--- config.mk ---
export PLATFORM = asap7
export DESIGN_NAME = uart_transmitter
export DESIGN_NICKNAME = d
export VERILOG_FILES = /design/src/rtl/uart_pkg.sv /design/src/rtl/uart_transmitter.sv
export SDC_FILE = /design/constraint.sdc
export NUM_CORES = 1
export LEC_CHECK = 0
export ABC_AREA = 1
export BUFFER_PORTS_ARGS = -buffer_cell BUFx2_ASAP7_75t_R
export CORE_UTILIZATION = 62
export CORNER = TC
export CTS_CLUSTER_SIZE = 28
export DETAILED_ROUTE_END_ITERATION = 8
export GPL_TIMING_DRIVEN = 0
export HOLD_SLACK_MARGIN = 10.0
export MAX_ROUTING_LAYER = M5
export PLACE_DENSITY = 0.85
export SKIP_LAST_GASP = 1
export SLEW_MARGIN = 20
export SYNTH_ARGS = -nofsm -noshare
export SYNTH_HDL_FRONTEND = slang
export SYNTH_SLANG_ARGS = --single-unit
--- constraint.sdc ---
# times in ps, capacitances in fF
create_clock -name clk -period 350 [get_ports clk]
set_input_delay 0 -clock clk [delete_from_list [all_inputs] [get_ports clk]]
set_output_delay 0 -clock clk [all_outputs]
set_load 2 [all_outputs]
--- src/rtl/uart_pkg.sv ---
// Shared UART definitions used by both the transmitter and the receiver.
package uart_pkg;

  localparam int SAMPLE               = 16;
  localparam int UART_CELL_TOTAL_BITS = 10;

  typedef enum logic [1:0] {
    IDLE  = 2'd0,
    START = 2'd1,
    DATA  = 2'd2,
    STOP  = 2'd3
  } uart_state_t;

endpackage

--- src/rtl/uart_transmitter.sv ---
// 8N1 UART transmitter, 16 clocks per bit; start bit on the line 1 clock after accept.
// One-entry holding register: tx_ready drops while it is full and the held byte is never overwritten.
import uart_pkg::*;

module uart_transmitter #(
  parameter int BAUD_RATE = 115200
) (
  input  logic       clk,
  input  logic       rst,
  input  logic [7:0] tx_data,
  input  logic       tx_valid,
  output logic       tx_ready,
  output logic       TxBit,
  output logic       tx_busy,
  output logic       tx_done_signal
);

  localparam logic [3:0] LAST_SAMPLE = 4'(SAMPLE - 1);

  uart_state_t state, state_nxt;
  logic [3:0]  sample_cnt, sample_cnt_nxt;
  logic [2:0]  bit_idx, bit_idx_nxt;
  logic [7:0]  shift_reg, shift_nxt;
  logic [7:0]  hold_dat;
  logic        hold_full, hold_full_nxt;
  logic        load_hold;
  logic        accept;
  logic        bit_end;
  logic        done_nxt;
  logic        tx_bit_nxt;

  assign accept  = tx_valid & tx_ready;
  assign bit_end = (sample_cnt == LAST_SAMPLE);
  assign tx_busy = (state != IDLE);

  always_comb begin
    state_nxt      = state;
    sample_cnt_nxt = sample_cnt + 4'd1;
    bit_idx_nxt    = bit_idx;
    shift_nxt      = shift_reg;
    load_hold      = 1'b0;
    done_nxt       = 1'b0;
    tx_bit_nxt     = 1'b1;

    case (state)
      IDLE: begin
        sample_cnt_nxt = 4'd0;
        if (hold_full) begin
          state_nxt = START;
          load_hold = 1'b1;
        end
      end
      START: begin
        if (bit_end) begin
          state_nxt   = DATA;
          bit_idx_nxt = 3'd0;
        end
      end
      DATA: begin
        if (bit_end) begin
          if (bit_idx == 3'd7) begin
            state_nxt = STOP;
          end else begin
            bit_idx_nxt = bit_idx + 3'd1;
            shift_nxt   = {1'b0, shift_reg[7:1]};
          end
        end
      end
      STOP: begin
        if (bit_end) begin
          done_nxt = 1'b1;
          // A waiting byte starts immediately so frames abut with no idle gap.
          if (hold_full) begin
            state_nxt = START;
            load_hold = 1'b1;
          end else begin
            state_nxt = IDLE;
          end
        end
      end
      default: state_nxt = IDLE;
    endcase

    if (load_hold) begin
      shift_nxt = hold_dat;
    end

    // accept and load_hold are exclusive: accept needs holding empty, load needs it full.
    if (accept) begin
      hold_full_nxt = 1'b1;
    end else if (load_hold) begin
      hold_full_nxt = 1'b0;
    end else begin
      hold_full_nxt = hold_full;
    end

    case (state_nxt)
      START:   tx_bit_nxt = 1'b0;
      DATA:    tx_bit_nxt = shift_nxt[0];
      default: tx_bit_nxt = 1'b1;
    endcase
  end

  always_ff @(posedge clk) begin
    if (rst) begin
      state          <= IDLE;
      sample_cnt     <= 4'd0;
      bit_idx        <= 3'd0;
      shift_reg      <= 8'd0;
      hold_dat       <= 8'd0;
      hold_full      <= 1'b0;
      tx_ready       <= 1'b0;
      TxBit          <= 1'b1;
      tx_done_signal <= 1'b0;
    end else begin
      state          <= state_nxt;
      sample_cnt     <= sample_cnt_nxt;
      bit_idx        <= bit_idx_nxt;
      shift_reg      <= shift_nxt;
      hold_full      <= hold_full_nxt;
      tx_ready       <= ~hold_full_nxt;
      TxBit          <= tx_bit_nxt;
      tx_done_signal <= done_nxt;
      if (accept) begin
        hold_dat <= tx_data;
      end
    end
  end

endmodule

[After elaboration in Yosys (flattened, before gate mapping)]
Index checks and enable logic that the tools add are counted.
Word-level totals
  input port bits: 11
  output and inout bits: 4
  bits in registers: 29
Cells by class
  reduce and logical (&&, ||, !) cells: 9
  $add $sub $neg: 2
  bitwise logic cells: 3
  muxes and demuxes: 22
  eq/ne operators: 11
Operators by type and width (count)
  8-bit 2-to-1 mux: 4
  2-bit 2-to-1 mux: 5
  3-bit 2-to-1 mux: 3
  2-bit inequality test, second input constant: 4
  2-bit one-hot mux with 4 select lines: 1
  2-bit nonzero test: 4
  2-bit equality test, second input constant: 3
  1-bit 2-to-1 mux: 6
  3-bit one-hot mux with 2 select lines: 1
  4-bit by 1-bit adder with 4-bit output, second input constant: 1
  2-bit by 1-bit equality test with 1-bit output, second input constant: 2
  4-bit equality test, second input constant: 1
  1-bit one-hot mux with 2 select lines: 2
  4-bit AND reduction: 1
  2-bit OR reduction: 2
  3-bit by 1-bit adder with 3-bit output, second input constant: 1
  3-bit equality test, second input constant: 1
  3-bit AND reduction: 1
  2-bit logical NOT: 1
  1-bit NOT: 2
  1-bit AND: 1

[Longest topological paths before layout]
Gate-level depths: netlist (run 1).
  depth after elaboration: 6
  depth in mapped cells: 8

[Worst setup path before layout (run 1)]
No wires, ideal clock.
  kind: register to register
  start point: register state[0]
  end point: register bit_idx[2]
  period minus slack after synthesis: 237.8 ps
  setup slack: 112.2 ps
  arrival: 217.3 ps
  cell stages (with the launch flop): 9
  path through: DFFHQNx1 -> INVx2 -> NOR2x2 -> OAI21x1 -> AO21x1 -> NOR2x1 -> AND2x2 -> NOR2x1 -> NOR2x1
Between the ends
  word-level cells in the longest chain between the ends: 3
  elaborated cells on any way between the ends: 8
Ends and longest elaborated chain
  start, declared: line uart_transmitter.sv:20  | uart_state_t state, state_nxt;
  start signal, assigned: line uart_transmitter.sv:116  | state <= state_nxt;
  2-bit equality test or 2-bit by 1-bit equality test with 1-bit output (tied branches): line uart_transmitter.sv:45  | case (state)
  2-bit inequality test (no source line) or 2-bit nonzero test (tied branches)
  4-bit AND reduction (no source line)
  end signal, assigned: line uart_transmitter.sv:118  | bit_idx <= bit_idx_nxt;
  end, declared: line uart_transmitter.sv:22  | logic [2:0] bit_idx, bit_idx_nxt;
Parallel ways exist; a longest one is shown, timed or not.
A chain may end at the register's enable or synchronous reset.

[Worst setup path after layout (run 1)]
  start point: register sample_cnt[0]
  end point: register shift_reg[3]
Between the ends
  word-level cells in the longest chain between the ends: 5
  elaborated cells on any way between the ends: 8
Ends and longest elaborated chain
  start, declared: line uart_transmitter.sv:21  | logic [3:0] sample_cnt, sample_cnt_nxt;
  start signal, assigned: line uart_transmitter.sv:117  | sample_cnt <= sample_cnt_nxt;
  4-bit equality test *: line uart_transmitter.sv:33  | assign bit_end = (sample_cnt == LAST_SAMPLE);
  1-bit 2-to-1 mux: line uart_transmitter.sv:70  | if (bit_end) begin
  1-bit one-hot mux with 2 select lines: line uart_transmitter.sv:45
  2-bit inequality test (no source line) or 2-bit nonzero test (tied branches)
  3-bit AND reduction (no source line)
  end signal, assigned: line uart_transmitter.sv:119  | shift_reg <= shift_nxt;
  end, declared: line uart_transmitter.sv:23  | logic [7:0] shift_reg, shift_nxt;
Mark *: on every way between the ends. The rest lies on a longest branch, timed or not.

==> metrics.txt, run 1 <==
Clock transition at path regs=28 ps; WHS=16.8 ps; fin crit share=78.4%; post-synthesis average cell area=0.133 sq um; Area growth, synth to finish=25.4%; share of layout cells above drive strength 1=43.2%; remaining antenna violation count=0; sequential share of the synthesized area=42.6%; Ys Warns=1; Mapped Cells=149; Initial Util=65.4%; DPL Wire Length=218 microns; first-pass GRT wire length=579 microns; Synth Register Bits=29; setup violators final=0; measured slew at the worst slew-check pin=70.8 ps; Layout Nets=209; simple-gate share of the synthesized area=27.2%; VDD IR max=0.00553 V; FF-to-FF path depth=8; Final Util=82.0%; compound-cell area share of the yosys netlist=22.6%; wire per inst=1.39 microns; CP startpoint kind=flip-flop; setup TNS=0 ps; RSZ-0062 raised after global routing=no; most common cell after layout, fill and taps aside=BUFx2; total inserted antenna cells=0; vias in the first global route=1,374; drt total wl=333 microns; CP max FO=10; Total GRT Usage=9.99%; largest net degree at the start of global routing=11; Slew Limit Headroom=77.9%; Starting DRT DRC Count=19; CTS tree=done; Cell Pwr Density=8280 nW/um^2; Die X-Extent=7.66 microns; routed vias=1,422; worst-skew pair later-pin latency=50 ps; leading cell types in the layout, fill and taps excluded=50 x BUFx2, 29 x DFFHQNx1, 19 x NAND2x1; Cell variety after synth=26; worst clock skew=3.57 ps; Adder-Cell Fraction of Synth Area=0%; largest family of logic cells by synthesized area=simple AND/OR/NAND/NOR gates; root buffer cell=BUFx2; clock buffer count from CTS=5; io pins=15; Max Cap Viol=0; hold path cells=5; CP arrival=314 ps; Pwr Total=206 uW; fill count=123; Slew Limit Fails=0; xor/xnor share of the synthesized area=0%; vias per cell=5.95; outcome=complete, no violations; # rows=20; crit end category=flip-flop; fmax=3.64 GHz; Final min period=274 ps; Leak Pwr=21.8 nW; Worst Setup Path Type=reg -> reg; clock sinks=29; CTS Buffer Depth=2; Clock H-tree levels=2; die extent in y=7.66 microns; Req. time, crit path=390 ps; Mapped Area=19.8 sq um; Core Region=30.3 sq um; PortBufs=13; die area=58.6 sq um; Fin. Hold Viols=0; post-cts sizing count=0; post-CTS setup repair buffer count=0; drt pass-1 iters=3; Remaining DRCs=0; Hold WC Path Type=in -> reg; placer congestion estimate=0.501; grt ovf=0; Net Count, Synth=160
==> area by class of cell <==
cell class,instances,area [sq um],area share [%]
Multi-Input combinational cell,93,9.89,39.8
Sequential cell,29,8.46,34.0
Timing Repair Buffer,42,3.06,12.3
Tap cell,40,1.17,4.69
Inverter,23,1.12,4.52
Clock buffer,8,0.802,3.23
Buffer,4,0.365,1.47
==> worst max-delay path, cell delays in order, from the launching register on <==
cell and delay [ps]:
DFFHQNx1 71, NOR2x2 26, NAND3x2 31, INVx3 15, NAND2x2 31, INVx4 18
OR3x1 33, AOI21x1 13, BUFx2 21
==> stage by stage <==
| step | cell area [sq um] | instances | setup slack, ps |
|---|---|---|---|
| final | 24.9 | 239 | 75.6 |
| after global routing | 24.9 | 239 | 62.4 |
| after CTS | 24.6 | 236 | 79.3 |
| after detailed placement | 21.9 | 202 | 97.6 |
| after global placement | 21.9 | 202 | 101 |
| after floorplan | 19.8 | 149 | 112 |
==> layer usage <==
| metal | wire, microns | global-route usage [%] |
|---|---|---|
| M7 | 0 | - |
| M6 | 0 | - |
| M3 | 173 | 15.8 |
| M4 | 27 | 2.47 |
| M2 | 115 | 15.5 |
| M5 | 17 | 3.75 |
==> worst paths after layout <==
| path | startpoint | endpoint | slack (ps) |
|---|---|---|---|
| max | sample_cnt[0] | shift_reg[3] | 76 |
| min | tx_valid | tx_ready | 17 |
| max reg2reg | sample_cnt[0] | shift_reg[3] | 76 |
| min reg2reg | sample_cnt[2] | sample_cnt[2] | 65 |
==> where the power goes <==
part	leakage [nW]	internal, mW	switching, mW	total, mW
combinational	14.4	0.0147	0.0146	0.0293
sequential	6.41	0.103	0.00264	0.106
clock	0.921	0.0367	0.0341	0.0708
total	21.8	0.154	0.0514	0.206
==> kinds of logic (layout without fill, tap and decap cells) <==
| family | Yosys count | in the layout |
|---|---|---|
| flops | 29 | 29 |
| compound gates | 38 | 38 |
| simple gates | 55 | 55 |
| buf+inv | 27 | 77 |
==> Yosys cell counts <==
cell type	count	area [sq um]
BUFx6f	1	0.146
NAND3x1	1	0.160
INVx3	1	0.0729
AND3x1	7	0.612
NAND3x2	1	0.292
AND2x2	6	0.525
AOI22x1	1	0.146
BUFx2	3	0.219
INVx1	18	0.787
NAND2x2	2	0.292
AO21x1	2	0.175
AOI21x1	7	0.816
OA22x2	3	0.437
NOR2x1	9	0.787
NOR3x1	1	0.160
INVx2	3	0.175
OR3x1	7	0.612
OAI21x1	9	1.05
NOR2x2	2	0.292
NAND2x1	19	1.66
OAI22x1	2	0.292
OA211x2	5	0.583
AOI211x1	1	0.175
INVx4	1	0.0875
DFFHQNx1	29	8.46
OA21x2	8	0.816
==> timing repair <==
action                                  CTS  global route
endpoints found under the setup margin    0             0
hold buffers                             26             3
hold endpoints to repair                 16             3
Note: power is estimated with default switching activity, not from simulation.
==> run 2, diff against run 1 <==
--- a/config.mk
+++ b/config.mk
@@ -7,14 +7,14 @@
 export LEC_CHECK = 0
 export ABC_AREA = 1
 export BUFFER_PORTS_ARGS = -buffer_cell BUFx2_ASAP7_75t_R
-export CORE_UTILIZATION = 62
+export CORE_UTILIZATION = 52
 export CORNER = TC
 export CTS_CLUSTER_SIZE = 28
 export DETAILED_ROUTE_END_ITERATION = 8
 export GPL_TIMING_DRIVEN = 0
 export HOLD_SLACK_MARGIN = 10.0
 export MAX_ROUTING_LAYER = M5
-export PLACE_DENSITY = 0.85
+export PLACE_DENSITY = 0.76
 export SKIP_LAST_GASP = 1
 export SLEW_MARGIN = 20
 export SYNTH_ARGS = -nofsm -noshare
==> constraint.sdc (replaced) <==
# times in ps, capacitances in fF
create_clock -name clk -period 247 [get_ports clk]
set_input_delay 0 -clock clk [delete_from_list [all_inputs] [get_ports clk]]
set_output_delay 0 -clock clk [all_outputs]
set_load 2 [all_outputs]
==> run 2 against run 1 <==
Against the previous run: sequential cell count is the same; routed wire length grew 7.8%; combinational power grew 48%; sequential share of layout area shrank 1.8 points; largest cell class unchanged; design area grew 5.6%; fmax grew 14%; non-clock buffer count grew 12; sequential power grew 41%; via count grew 3.0%; final cell count grew 7.1%; clock power grew 53%; register-to-register slack lost 70 ps.
==> metrics.txt, run 2 (synthesis results as in run 1) <==
outcome=complete, no violations; first-pass GRT wire length=575 microns (-0.69%); remaining antenna violation count=0 (unchanged); worst clock skew=4.25 ps (+0.680 ps); setup violators final=0 (unchanged); crit-path most repeated cell=AOI21x1; worst-skew pair later-pin latency=51 ps (about the same); DP Worst Slack=-7.89 ps (-105 ps); post-route cell area=26.3 sq um (+5.6%); fmax=4.14 GHz (+14%); leading cell types in the layout, fill and taps excluded=50 x BUFx2, 28 x DFFHQNx1, 19 x NAND2x1; placer congestion estimate=0.516 (+3.0%); Remaining DRCs=0 (unchanged); Final min period=242 ps (-32.7 ps); Core Region=36.2 sq um (+20%); share of layout cells above drive strength 1=47.6% (+4.4 points); crit end category=flip-flop; vias in the first global route=1,426 (+3.8%); Layout Nets=222 (+6.2%); drt pass-1 iters=2 (-1); Initial Util=54.7% (-11 points); WHS=13.9 ps (-2.85 ps); # rows=22 (+10%); setup ws final=5.27 ps (-70.3 ps); Hold WC Path Type=in -> reg; crit path cell chain=INVx2, NAND2x1, AOI21x1, NAND2x2, BUFx3, OA22x2, AOI21x1; die extent in y=8.18 microns (+6.8%); crit-path leading delay family=flip-flops; Starting DRT DRC Count=15 (-4); Slew Limit Fails=0 (unchanged); Post-DP Area=22.1 sq um (+0.53%); PortBufs=13 (unchanged); fin crit share=97.9% (+19 points); CTS tree=done; Slew Limit Headroom=78.9% (+1.0 points); CTS Buffer Depth=2 (unchanged); root buffer cell=BUFx2; die area=66.8 sq um (+14%); DPL Wire Length=229 microns (+4.9%); Fin. Hold Viols=0 (unchanged); CP arrival=279 ps (-35 ps); grt ovf=0 (unchanged); clock buffer count from CTS=5 (unchanged); clock sinks=29 (unchanged); Max Cap Viol=0 (unchanged); io pins=15 (unchanged); Req. time, crit path=284 ps (-105 ps); VDD IR max=0.00343 V (-38%); Clock H-tree levels=2 (unchanged); Leak Pwr=24.6 nW (+13%); Cell Pwr Density=11,400 nW/um^2 (+38%); routed vias=1,464 (+3.0%); largest net degree at the start of global routing=11 (unchanged); CP max FO=5 (-5); CP startpoint kind=flip-flop; Area growth, synth to finish=32.4%; Total GRT Usage=8.96% (-1.0 points); RSZ-0062 raised after global routing=yes; CP bufs+invs=2 (-1); vias per cell=5.72 (-3.9%); measured slew at the worst slew-check pin=67.4 ps (-3.36 ps); Clock transition at path regs=30 ps (+2 ps); fill count=183 (+49%); total inserted antenna cells=0 (unchanged); wire per inst=1.40 microns (+0.65%); Crit-path slowest cell=DFFHQNx2; Die X-Extent=8.18 microns (+6.8%); drt total wl=359 microns (+7.8%); post-layout instance count excluding filler cells=256 (+7.1%); placed cells=206 (+2.0%); Final Util=72.4% (-9.5 points); most common cell after layout, fill and taps aside=BUFx2; Worst Setup Path Type=reg -> reg; Critical Path Max Stage Delay=81 ps (+10 ps)
## run 2: changes by cell type in the layout (fill, tap and decap cells not counted), sizes merged
cell   previous run  this run
BUF              54        66
NAND2            21        22
## run 2: per-layer routing
metal	global-route usage [%]	wire [microns]
M5	3.38	16
M3	15.0	193
M7	-	0
M4	2.54	19
M6	-	0
M2	12.5	129
## run 2: final cells by class
type | count | area, sq um | area share (%)
Multi-Input combinational cell | 94 | 10.0 | 38.2
Sequential cell | 29 | 8.47 | 32.3
Inverter | 23 | 1.14 | 4.33
Buffer | 4 | 0.365 | 1.39
Clock buffer | 8 | 0.846 | 3.22
Timing Repair Buffer | 54 | 4.13 | 15.7
Tap cell | 44 | 1.28 | 4.89
## run 2: what timing repair did
action                                  in CTS  in global routing
hold buffers                                26                  2
endpoints found under the setup margin       9                  9
gates cloned                                 0                  1
setup buffers                                5                  8
gates resized for setup                      1                  2
hold endpoints to repair                    16                  2
pin swaps                                    0                  5
## run 2: path summary, 6_finish.rpt
| check | from | endpoint | slack, ps | cells past startpoint |
|---|---|---|---|---|
| setup / recovery | state[1] | shift_reg[2] | 5 | 7 |
| hold / removal | tx_valid | tx_ready | 14 | 5 |
| setup reg to reg | state[1] | shift_reg[2] | 5 | 7 |
| hold reg to reg | shift_reg[7] | shift_reg[6] | 65 | 2 |
## run 2: power breakdown
part | internal [mW] | total (mW) | switching (mW)
Sequential | 0.146 | 0.149 | 0.00321
Clock | 0.0582 | 0.108 | 0.0493
Combinational | 0.0220 | 0.0434 | 0.0214
Total | 0.226 | 0.300 | 0.0739
## run 2: per-stage QoR
stage / setup TNS, ps / power, mW
6_report: 0 / 0.300
5_1_grt: -15.7 / 0.308
4_1_cts: 0 / 0.300
3_5_place_dp: -46.1 / 0.189
3_3_place_gp: -19.1 / 0.188
2_1_floorplan: 0 / 0.182
## run 2: worst min-delay path, stage by stage
cell,delay [ps]
BUFx2,13
BUFx2,16
AND2x2,25
AO21x1,19
NOR2x1,9
==> run 3, diff against run 2 <==
--- a/config.mk
+++ b/config.mk
@@ -7,14 +7,14 @@
 export LEC_CHECK = 0
 export ABC_AREA = 1
 export BUFFER_PORTS_ARGS = -buffer_cell BUFx2_ASAP7_75t_R
-export CORE_UTILIZATION = 52
+export CORE_UTILIZATION = 50
 export CORNER = TC
 export CTS_CLUSTER_SIZE = 28
 export DETAILED_ROUTE_END_ITERATION = 8
-export GPL_TIMING_DRIVEN = 0
+export GPL_TIMING_DRIVEN = 1
 export HOLD_SLACK_MARGIN = 10.0
 export MAX_ROUTING_LAYER = M5
-export PLACE_DENSITY = 0.76
+export PLACE_DENSITY = 0.74
 export SKIP_LAST_GASP = 1
 export SLEW_MARGIN = 20
 export SYNTH_ARGS = -nofsm -noshare
==> run 3 against run 2 <==
Against the previous run: sequential power about the same; first-iteration DRC count down 47%; non-clock buffer count fell by 10; power shrank 11%; routed wire length fell by 14%; hold slack worse by 0.057 ps.
==> metrics.txt, run 3 (synthesis results as in run 1) <==
largest net degree at the start of global routing=19 (+8); Area growth, synth to finish=27.0%; grt ovf=0 (unchanged); drt pass-1 iters=4 (+2); leading cell types in the layout, fill and taps excluded=45 x BUFx2, 28 x DFFHQNx1, 19 x NAND2x1; Fin. Hold Viols=0 (unchanged); Worst Setup SP=sample_cnt[1]; most common cell after layout, fill and taps aside=BUFx2; CP startpoint kind=flip-flop; measured slew at the worst slew-check pin=121 ps (+53.2 ps); CP arrival=277 ps (-2 ps); drt total wl=309 microns (-14%); Slew Limit Headroom=62.3% (-17 points); Critical Path Max Stage Delay=66 ps (-15 ps); Req. time, crit path=285 ps (about the same); Clock H-tree levels=2 (unchanged); CTS Buffer Depth=2 (unchanged); Cell Pwr Density=10,600 nW/um^2 (-7.6%); worst flop-to-flop path endpoint=shift_reg[1]; die extent in y=8.30 microns (+1.5%); reg2reg setup slack=7 ps (+2 ps); crit end category=flip-flop; wire per inst=1.25 microns (-11%); root buffer cell=BUFx2; placer congestion estimate=0.512 (-0.79%); PortBufs=14 (+1); crit-path leading delay family=simple AND/OR/NAND/NOR gates; CP max FO=8 (+3); Max Cap Viol=0 (unchanged); total inserted antenna cells=0 (unchanged); Clock transition at path regs=26 ps (-4 ps); Remaining DRCs=0 (unchanged); fmax=4.17 GHz (+0.87%); outcome=complete, no violations; first-pass GRT wire length=564 microns (-1.9%); number of stages on the worst setup path=6 (-1); vias in the first global route=1,401 (-1.8%); setup ws final=7.36 ps (+2.09 ps); reg2reg start=sample_cnt[1]; setup violators final=0 (unchanged); Die X-Extent=8.30 microns (+1.5%); die area=68.8 sq um (+3.0%); post-layout instance count excluding filler cells=247 (-3.5%); RSZ-0062 raised after global routing=yes; share of layout cells above drive strength 1=44.3% (-3.4 points); Worst Setup Path Type=reg -> reg; Starting DRT DRC Count=8 (-7); Hold WC Path Type=in -> reg; vias per cell=5.44 (-4.9%); post-route cell area=25.2 sq um (-4.1%); Core Region=38.9 sq um (+7.3%); worst-skew pair later-pin latency=49 ps (-2 ps); Final Util=64.7% (-7.7 points); fin crit share=97.0% (-0.85 points); Layout Nets=211 (-5.0%); crit path cell chain=NOR2x2, NAND3x2, OAI21x1, INVx2, AND3x1, OA21x2; Final min period=240 ps (-2.09 ps); DP Worst Slack=6.11 ps (+14.0 ps); clock sinks=29 (unchanged); CP bufs+invs=1 (-1); Setup crit end=shift_reg[1]; Initial Util=51.0% (-3.7 points); Pwr Total=266 uW (-11%); routed vias=1,343 (-8.3%); remaining antenna violation count=0 (unchanged); Leak Pwr=23.0 nW (-6.7%); Total GRT Usage=8.42% (-0.55 points); # rows=23 (+4.5%); DPL Wire Length=226 microns (-1.1%); Post-DP Area=22.6 sq um (+2.4%); Slew Limit Fails=0 (unchanged); clock buffer count from CTS=5 (unchanged); CTS tree=done; Crit-path slowest cell=DFFHQNx1; FF-to-FF path depth=6 (-1); placed cells=213 (+3.4%); VDD IR max=0.00368 V (+7.5%); io pins=15 (unchanged); worst clock skew=3.57 ps (-0.680 ps)
-- run 3: final cells by class --
cell class	count	area, sq um
well taps	46	1.34
inverters	23	1.12
clock buffers	8	0.583
multi-input cells	93	9.89
flip-flops and latches	29	8.47
fillers	200	13.7
repair buffers	48	3.78
-- run 3: stage by stage --
step	TNS (ps)	hold slack (ps)
floorplan	0	10.8
global placement	0	27.6
detailed placement	0	27.7
CTS	0	12.2
global route	-5.14	11.9
finish	0	13.8
-- run 3: worst register-to-register path, stage delays in order, from the launching register on --
cell,delay (ps)
DFFHQNx1,66
NOR2x2,24
NAND3x2,30
OAI21x1,28
INVx2,29
AND3x1,30
OA21x2,21
-- run 3: layer usage --
metal	up-vias	wire [microns]	track usage, %
M1	587	-	-
M2	703	118	12.3
M3	39	163	14.1
M4	14	18	2.80
M5	0	9	2.11
M6	0	0	-
M7	-	0	-
-- run 3: worst min path at each step --
| stage | depth (start not counted) | startpoint | endpoint | slack, ps |
|---|---|---|---|---|
| finish | 4 | tx_data[2] | hold_dat[2] | 14 |
| global route | 4 | tx_data[2] | hold_dat[2] | 12 |
| CTS | 4 | tx_data[6] | hold_dat[6] | 12 |
| detailed placement | 2 | tx_data[7] | hold_dat[7] | 28 |
| global placement | 2 | tx_data[0] | hold_dat[0] | 28 |
| floorplan | 1 | tx_data[0] | hold_dat[0] | 11 |
-- run 3: repair_timing --
action	CTS	global route
hold buffers	23	0
resized for setup	0	2
setup endpoints to repair	0	2
hold endpoints to repair	16	0
setup buffers	0	3
-- run 3: where the power goes --
part,switching [mW],total [mW],internal [mW],leakage [nW]
Clock,0.0442,0.0766,0.0323,0.546
Combinational,0.0200,0.0399,0.0199,15.9
Sequential,0.00337,0.149,0.146,6.47
Total,0.0676,0.266,0.198,23.0
